## src/rtl/shift_sequencer.sv

```systemverilog
// shift_sequencer
// Multi-cycle controller for a shared 16-bit barrel shifter whose immediate is a
// 5-bit signed step (+ve = left, -ve = logical right).  A request carries an
// operand and an AMT_W-bit signed shift amount.  The amount is split into steps
// of at most STEP_MAX, and one step is applied per clock.  Each shifter result is
// fed back into the accumulator, and the final value is returned over a
// valid/ready handshake.
//
// Optional feature macro: SHIFT_SEQ_EARLY_EN
//    When defined, a request whose amount magnitude is at least DATA_W skips the
//    RUN phase entirely.  Every bit is shifted out in that case, so the result
//    is always zero.
//
// State flow: IDLE -> RUN -> DONE -> IDLE.  A zero amount goes IDLE -> DONE.
// Reset is synchronous and active-high.  It discards any request or result that
// is in flight.

module shift_sequencer #(
   parameter int DATA_W   = 16,
   parameter int AMT_W    = 8,
   parameter int STEP_MAX = 15
) (
   input  logic              clk,
   input  logic              reset,
   input  logic              req_valid,
   output logic              req_ready,
   input  logic [DATA_W-1:0] req_data,
   input  logic [AMT_W-1:0]  req_amt,
   output logic [4:0]        sh_imm,
   output logic [DATA_W-1:0] sh_in,
   input  logic [DATA_W-1:0] sh_out,
   output logic              rsp_valid,
   input  logic              rsp_ready,
   output logic [DATA_W-1:0] rsp_data,
   output logic              busy
);

   // The remaining count carries one extra bit so that the most negative amount
   // (-2^(AMT_W-1)) has a representable magnitude and is handled exactly.
   localparam int                REM_W    = AMT_W + 1;
   localparam logic [REM_W-1:0] STEP_LIM = REM_W'(STEP_MAX);

   typedef enum logic [1:0] {
      IDLE = 2'd0,
      RUN  = 2'd1,
      DONE = 2'd2
   } state_t;

   state_t              state_q, state_d;
   logic [DATA_W-1:0]   acc_q, acc_d;
   logic [REM_W-1:0]    rem_q, rem_d;

   logic                remNeg;
   logic [REM_W-1:0]    remMag;
   logic [REM_W-1:0]    stepMag;
   logic [REM_W-1:0]    stepVal;
   logic [REM_W-1:0]    remNext;
   logic [REM_W-1:0]    reqAmtExt;

   // The current step is derived from the remaining count.  Its magnitude is
   // clamped to STEP_MAX, and the sign is kept so that the shift direction never
   // changes part-way through a request.
   assign remNeg    = rem_q[REM_W-1];
   assign remMag    = remNeg ? (~rem_q + 1'b1) : rem_q;
   assign stepMag   = (remMag > STEP_LIM) ? STEP_LIM : remMag;
   assign stepVal   = remNeg ? (~stepMag + 1'b1) : stepMag;
   assign remNext   = rem_q - stepVal;
   assign reqAmtExt = {req_amt[AMT_W-1], req_amt};

`ifdef SHIFT_SEQ_EARLY_EN
   logic [REM_W-1:0]    reqMag;
   logic                farShift;

   // Any amount of DATA_W or more in either direction clears the operand, so the
   // answer can be produced immediately.
   assign reqMag   = reqAmtExt[REM_W-1] ? (~reqAmtExt + 1'b1) : reqAmtExt;
   assign farShift = (reqMag >= REM_W'(DATA_W));
`endif

   // State and datapath registers; reset returns to an empty IDLE machine.
   always_ff @(posedge clk) begin
      if (reset) begin
         state_q <= IDLE;
         acc_q   <= '0;
         rem_q   <= '0;
      end else begin
         state_q <= state_d;
         acc_q   <= acc_d;
         rem_q   <= rem_d;
      end
   end

   // Next-state and next-datapath logic: load on accept, iterate the shifter in
   // RUN, and hold the result in DONE until it is consumed.
   always_comb begin
      state_d = state_q;
      acc_d   = acc_q;
      rem_d   = rem_q;
      case (state_q)
         IDLE: begin
            if (req_valid) begin
               acc_d   = req_data;
               rem_d   = reqAmtExt;
               state_d = (reqAmtExt == '0) ? DONE : RUN;
`ifdef SHIFT_SEQ_EARLY_EN
               if (farShift) begin
                  acc_d   = '0;
                  rem_d   = '0;
                  state_d = DONE;
               end
`endif
            end
         end
         RUN: begin
            acc_d = sh_out;
            rem_d = remNext;
            if (remNext == '0) begin
               state_d = DONE;
            end
         end
         DONE: begin
            if (rsp_ready) begin
               state_d = IDLE;
            end
         end
         default: begin
            state_d = IDLE;
         end
      endcase
   end

   // Outputs are decoded from the registered state and the accumulator only.
   // No output depends combinationally on a handshake input.
   always_comb begin
      req_ready = 1'b0;
      rsp_valid = 1'b0;
      busy      = 1'b0;
      sh_imm    = 5'd0;
      sh_in     = acc_q;
      rsp_data  = acc_q;
      case (state_q)
         IDLE: begin
            req_ready = 1'b1;
         end
         RUN: begin
            busy   = 1'b1;
            sh_imm = stepVal[4:0];
         end
         DONE: begin
            busy      = 1'b1;
            rsp_valid = 1'b1;
         end
         default: begin
            req_ready = 1'b0;
         end
      endcase
   end

endmodule
```

## config.mk

```make
export PLATFORM = asap7
export DESIGN_NAME = shift_sequencer
export DESIGN_NICKNAME = d
export VERILOG_FILES = /design/src/rtl/shift_sequencer.sv
export SDC_FILE = /design/constraint.sdc
export NUM_CORES = 1
export LEC_CHECK = 0
export ABC_CLOCK_PERIOD_IN_PS = 685
export BUFFER_PORTS_ARGS = -buffer_cell BUFx3_ASAP7_75t_R
export CORE_ASPECT_RATIO = 0.7
export CORE_UTILIZATION = 50
export CORNER = TC
export DETAILED_ROUTE_END_ITERATION = 12
export PLACE_DENSITY = 0.8
export SLEW_MARGIN = 30
export SYNTH_ARGS = -nofsm -noshare
export SYNTH_HDL_FRONTEND = slang
export SYNTH_SLANG_ARGS = --single-unit
```

## constraint.sdc

```tcl
# times in ps, capacitances in fF
create_clock -name clk -period 685 [get_ports clk]
set_input_delay 205.5 -clock clk [delete_from_list [all_inputs] [get_ports clk]]
set_output_delay 205.5 -clock clk [all_outputs]
set_load 2 [all_outputs]
```

==> results of run 1 <==
[power breakdown]
part,leakage [nW],switching [mW],internal [mW]
Clock,0.921,0.0151,0.0190
Combinational,26.4,0.0428,0.0482
Sequential,6.12,0.00933,0.0562
[kinds of logic after synthesis]
family | count (synthesis) | synth area share
simple gates | 84 | 0.2533
buf+inv | 66 | 0.1373
flops | 27 | 0.2620
xor+xnor | 7 | 0.03785
compound gates | 84 | 0.3096
[worst max-delay path: stages, from the launching register on]
cell      delay, ps
DFFHQNx1        107
OR5x1            66
OA22x2           51
NAND2x1          34
AOI21x1          18
BUFx3            23
[cell type report]
cell class	instances	share of cell area
timing repair buffer	87	0.2068
tap	46	0.03645
sequential	27	0.2139
inverter	29	0.03447
multi-input combinational	175	0.4905
clock buffer	4	0.01783
[synth_stat cells, drive strengths merged]
master / count
NAND3: 1
AO21: 34
AND4: 4
OAI21: 1
AO32: 1
OR3: 8
AND5: 1
AOI211: 2
OA21: 6
AOI21: 6
OR2: 7
AO22: 1
AND3: 21
OA31: 2
NOR2: 5
AND2: 9
BUF: 37
XOR2: 1
INV: 29
DFFHQN: 27
OA211: 23
OA22: 3
OR4: 3
OR5: 2
AO221: 2
XNOR2: 6
NAND2: 23
OAI22: 3
[metrics by stage]
step | hold slack [ps] | power (mW) | utilization
after global routing | 84.06 | 0.1967 | 0.6417
final | 82.14 | 0.1906 | 0.6417
after floorplan | 79.33 | 0.1394 | -
after detailed placement | 82.36 | 0.1585 | 0.6303
after CTS | 82.49 | 0.1913 | 0.6417
after global placement | 82.18 | 0.1577 | 0.6303
[registers in the layout, summed over array words and instances, names as in the netlist]
signal,count
rem_q,9
rsp_data,16
state_q,2
[path summary, 6_finish.rpt]
check	slack (ps)	end	start
max reg2reg	325	rem_q[5]	state_q[1]
min	82	rsp_data[5]	rsp_data[5]
min reg2reg	82	rsp_data[5]	rsp_data[5]
max	124	sh_imm[1]	rem_q[8]
[per-layer routing]
metal / GRT usage / wire [um]
M2: 0.2087 / 261
M3: 0.1647 / 289
M4: 0.03976 / 113
M5: 0.01945 / 31
M6: 0 / 0
M7: 0 / 0
==> results by group, run 1 <==
Route
  • TritonRoute pass-1 iters: 4
  • Via count: 2573
  • Routed len/inst: 1.891 um
  • # DRC: 0
  • Antenna-violating nets left: 0
  • Drt first-iter violations: 80
  • Via density: 6.992
  • WL final: 696 um

Timing
  • Worst slew margin: 0.4686
  • Post-route worst setup slack: 123.8 ps
  • Worst-margin pin slew: 170.0 ps
  • Layout Skew: 5.423 ps
  • Final Max Slew Viols: 0
  • F_max: 1782 MHz
  • Time the worst path needs with I/O delays and setup: 561.2 ps
  • Setup TNS: 0 ps
  • Crit share post-route: 0.8192
  • Fin. Hold Viols: 0
  • Final setup violation count: 0
  • Unrepaired setup endpoints after global routing: false

Clock tree
  • Clk sinks: 27
  • Post-CTS Setup Inserts: 0
  • Hold Buf Count CTS: 0
  • Root buf cell: BUFx2
  • H-tree depth: 1
  • Worst-Skew Late Latency: 54 ps
  • Clock transition at path regs: 50 ps
  • CTS tree: done
  • TritonCTS Buffers: 3
  • Clock buffer depth: 2
  • Resized Gates After CTS: 0

Yosys
  • Netlist cell types: 31
  • Sequential area share after synthesis: 0.2620
  • #FFs+latches synth: 27
  • Post-Syn Area: 30.05 um2
  • Avg Inst Size Synth: 0.1121 um2
  • Cell taking the most area after synthesis: DFFHQNx1
  • Post-Syn Nets: 312
  • Top cells by area, synth: DFFHQNx1 (26%), AO21x1 (9.9%), OA211x2 (8.9%)
  • Top cell type's share of synthesized area: 0.2620
  • Syn Inst Count: 268
  • Syn. warnings: 1

Setup path
  • Crit path launch type: flop
  • Crit path max fanout: 16
  • Data arrival time of the worst path: 356 ps
  • CP required: 480 ps
  • CP Capture Type: primary output
  • Setup CP Type: reg2out
  • R2R depth: 6

Global route
  • First-pass GRT wire length: 1.101 mm
  • Vias in the first global route: 2375
  • Pin count of the biggest net entering global routing: 29
  • Tot GR Track Use: 0.08883
  • Total gr overflow: 0

Die
  • Core Region: 57.34 um2
  • FP Rows: 23
  • Die width: 11.27 um
  • Die footprint: 95.59 um2
  • Die H: 8.486 um
  • Initial core utilization: 0.5240
  • # IOs: 84

Hold path
  • Worst hold path depth: 2
  • Hold WC Path Type: reg2reg

Placed design
  • Worst slack at placement: 192.6 ps
  • Post-DP HPWL: 522.1 um
  • Global placement routability congestion: 0.5065
  • Input/output buffers: 83
  • Post-placement cell area: 36.14 um2
  • Placed insts: 364

Layout
  • Commonest non-fill, non-tap cells in the layout: BUFx3 (87), AO21x1 (34), INVx1 (29)
  • Area of the multi-input gates: 18.05 um2
  • # diodes: 0
  • Filler instances: 334
  • Final nets: 367
  • Most common cell after layout, fill and taps aside: BUFx3
  • Seq. cell area: 7.873 um2
  • Final cell count without fillers: 368
  • Area Overhead vs Synth: 22.47%
  • Final instance area: 36.80 um2
  • Layout cell share with drive strength beyond 1: 0.4596

Power and ir drop
  • VDD IR-drop max: 2.561 mV
  • Power Density: 5179 mW/mm2
  • Leakage: 33.41 nW

Run
  • Max Cap Violations: 0

Status
  • Status: finished clean
Note: power is estimated with default switching activity, not from simulation.
==> run 2: changes to the inputs <==
ABC_AREA = 1   (was unset)
ABC_CLOCK_PERIOD_IN_PS = 550   (was 685)
PLACE_DENSITY = 0.79   (was 0.8)
clock period = 550 ps   (was 685 ps; I/O delays follow)
==> run 2 against run 1 <==
Against the previous run:
- combinational power increased by 140%
- synthesized area increased by 6.1%
- critical path depth increased by 3
- first-iteration DRC count decreased by 45%
- worst setup slack got worse by 86 ps
- cell area increased by 5.3%
- routed wire length increased by 4.5%
- critical path type unchanged
- highest routed layer unchanged
==> results by group, run 2 <==
Hold path
  • Hold WC Path Type: reg2reg
  • Worst hold path depth: 2
  • Hold path endpoint: rsp_data[0]
  • HP Start: rsp_data[0]

Setup path
  • Reg2reg end: rem_q[7]
  • R2R depth: 13
  • Crit path max fanout: 9
  • CP Capture Type: primary output
  • Data arrival time of the worst path: 348 ps
  • Reg-to-Reg Start: rem_q[8]
  • CP required: 385 ps
  • Crit path launch type: flop
  • Worst reg2reg setup slack: 162 ps
  • Setup CP Type: reg2out

Route
  • Antenna-violating nets left: 0
  • WL M3: 308 um
  • M2 Wirelength: 300 um
  • Wire length on M4: 75 um
  • WL final: 727 um
  • TritonRoute pass-1 iters: 3
  • Drt first-iter violations: 44
  • # DRC: 0
  • Routed len/inst: 1.845 um
  • Via density: 6.642
  • Via count: 2617

Die
  • # IOs: 84
  • FP Rows: 24
  • Die width: 11.54 um
  • Die footprint: 100.2 um2
  • Initial core utilization: 0.5177
  • Core Region: 61.59 um2
  • Die H: 8.681 um

Placed design
  • Input/output buffers: 83
  • Post-DP HPWL: 571.3 um
  • Worst slack at placement: 102.0 ps
  • Global placement routability congestion: 0.5120

Yosys
  • Predominant post-synthesis flop cell: DFFHQNx1
  • Avg Inst Size Synth: 0.1119 um2
  • Most numerous cell in the Yosys netlist: OA21x2
  • Netlist cell types: 32
  • Post-Syn Nets: 329
  • Post-Syn Area: 31.89 um2
  • Largest family of logic cells by synthesized area: compound AO/OA/AOI/OAI gates
  • Xor and xnor area share after synthesis: 0.02606
  • Post-synthesis compound-gate area fraction: 0.3535
  • Simple-Gate Fraction of Synth Area: 0.2318
  • Syn. warnings: 1
  • Sequential area share after synthesis: 0.2469
  • #FFs+latches synth: 27
  • Synth cell count leaders: OA21x2 (41), INVx1 (37), DFFHQNx1 (27)
  • Top cells by area, synth: DFFHQNx1 (25%), OA21x2 (13%), AO21x1 (6.9%)
  • Syn Inst Count: 285
  • Asr flop ratio synth: 0
  • Adder-cell area share of the yosys netlist: 0
  • Cell taking the most area after synthesis: DFFHQNx1
  • Top cell type's share of synthesized area: 0.2469

Clock tree
  • Hold Buf Count CTS: 0
  • Resized Gates After CTS: 0
  • TritonCTS Buffers: 3
  • CTS tree: done
  • Clock buffer depth: 2
  • Clk sinks: 27
  • Root buf cell: BUFx2
  • Post-CTS Setup Inserts: 0
  • H-tree depth: 1
  • Worst-Skew Late Latency: 53 ps
  • Clock transition at path regs: 48 ps

Power and ir drop
  • VDD IR-drop max: 2.079 mV
  • Design Power: 0.3323 mW
  • Leakage: 34.73 nW
  • Power Density: 8574 mW/mm2

Timing
  • Unrepaired setup endpoints after global routing: false
  • Time the worst path needs with I/O delays and setup: 512.6 ps
  • F_max: 1951 MHz
  • Fin. Hold Viols: 0
  • Final setup violation count: 0
  • Layout Skew: 6.304 ps
  • Setup TNS: 0 ps
  • Post-route worst setup slack: 37.39 ps
  • Worst slew margin: 0.4259
  • Final Max Slew Viols: 0
  • Worst-margin pin slew: 183.7 ps
  • Crit share post-route: 0.9320

Status
  • Status: finished clean

Layout
  • Layout cell share with drive strength beyond 1: 0.4827
  • # diodes: 0
  • Commonest non-fill, non-tap cells in the layout: BUFx3 (88), OA21x2 (41), INVx1 (37)
  • Filler instances: 382
  • Final nets: 391
  • Area Overhead vs Synth: 21.54%
  • Most common cell after layout, fill and taps aside: BUFx3
  • Number of flip-flops in the largest register: 16
  • Util after Layout: 0.6293

Global route
  • Pin count of the biggest net entering global routing: 27
  • Tot GR Track Use: 0.08616
  • Vias in the first global route: 2388
  • First-pass GRT wire length: 1.116 mm
  • Total gr overflow: 0

Run
  • Max Cap Violations: 0
[run 2: cell types whose count changed after synthesis, moves of 9 or more]
cell,before,now
OAI21x1,1,17
OA211x2,23,3
OA21x2,6,41
NAND2x1,23,12
AO21x1,34,25
AOI21x1,6,18
[run 2: per-layer routing]
metal / global-route usage / vias up / part of all wire
M2: 0.2133 / 1354 / 0.41
M7: 0 / - / 0
M6: 0 / 0 / 0
M1: - / 1044 / -
M5: 0.03545 / 0 / 0.059
M3: 0.1473 / 169 / 0.42
M4: 0.02692 / 50 / 0.10
[run 2: layout make-up]
class,instances,area [um2],area share
clock buffers,4,0.4228,0.01091
well taps,48,1.400,0.03612
inverters,41,1.866,0.04816
multi-input cells,186,19.49,0.5030
repair buffers,88,7.698,0.1986
flip-flops and latches,27,7.873,0.2032
[run 2: metrics by stage]
stage          instance area (um2)  cells  hold WS [ps]
3_3_place_gp                 38.33    390         70.50
2_1_floorplan                31.89    285         76.27
6_report                     38.75    394         68.89
5_1_grt                      38.75    394         70.50
3_5_place_dp                 38.33    390         70.61
4_1_cts                      38.75    394         69.29
[run 2: worst max path at each step]
stage | startpoint | to | slack (ps)
final | rem_q[8] | sh_imm[1] | 37
after global routing | rem_q[8] | sh_imm[3] | 27
after CTS | rem_q[8] | sh_imm[3] | 37
after detailed placement | rem_q[8] | sh_imm[3] | 102
after global placement | rem_q[8] | sh_imm[3] | 108
after floorplan | rem_q[0] | sh_imm[1] | 157
[run 2: critical path: stages, from the launching register on]
cell	delay (ps)
DFFHQNx1	77
BUFx3	41
AND2x2	31
NAND2x2	16
AOI22x1	21
AOI21x1	30
INVx1	19
OA211x2	38
BUFx3	21
[run 2: cell families after synthesis]
| logic type | count (synthesis) |
|---|---|
| XOR/XNOR | 5 |
| flip-flops | 27 |
| AND/OR/NAND/NOR | 74 |
| AO/OA/AOI/OAI | 107 |
| buffers and inverters | 72 |
[run 2: power breakdown]
| group | total, mW | switching (mW) | internal (mW) |
|---|---|---|---|
| registers | 0.0874 | 0.0102 | 0.0773 |
| logic | 0.214 | 0.116 | 0.0974 |
| clock network | 0.0310 | 0.0177 | 0.0133 |
| total | 0.332 | 0.144 | 0.188 |
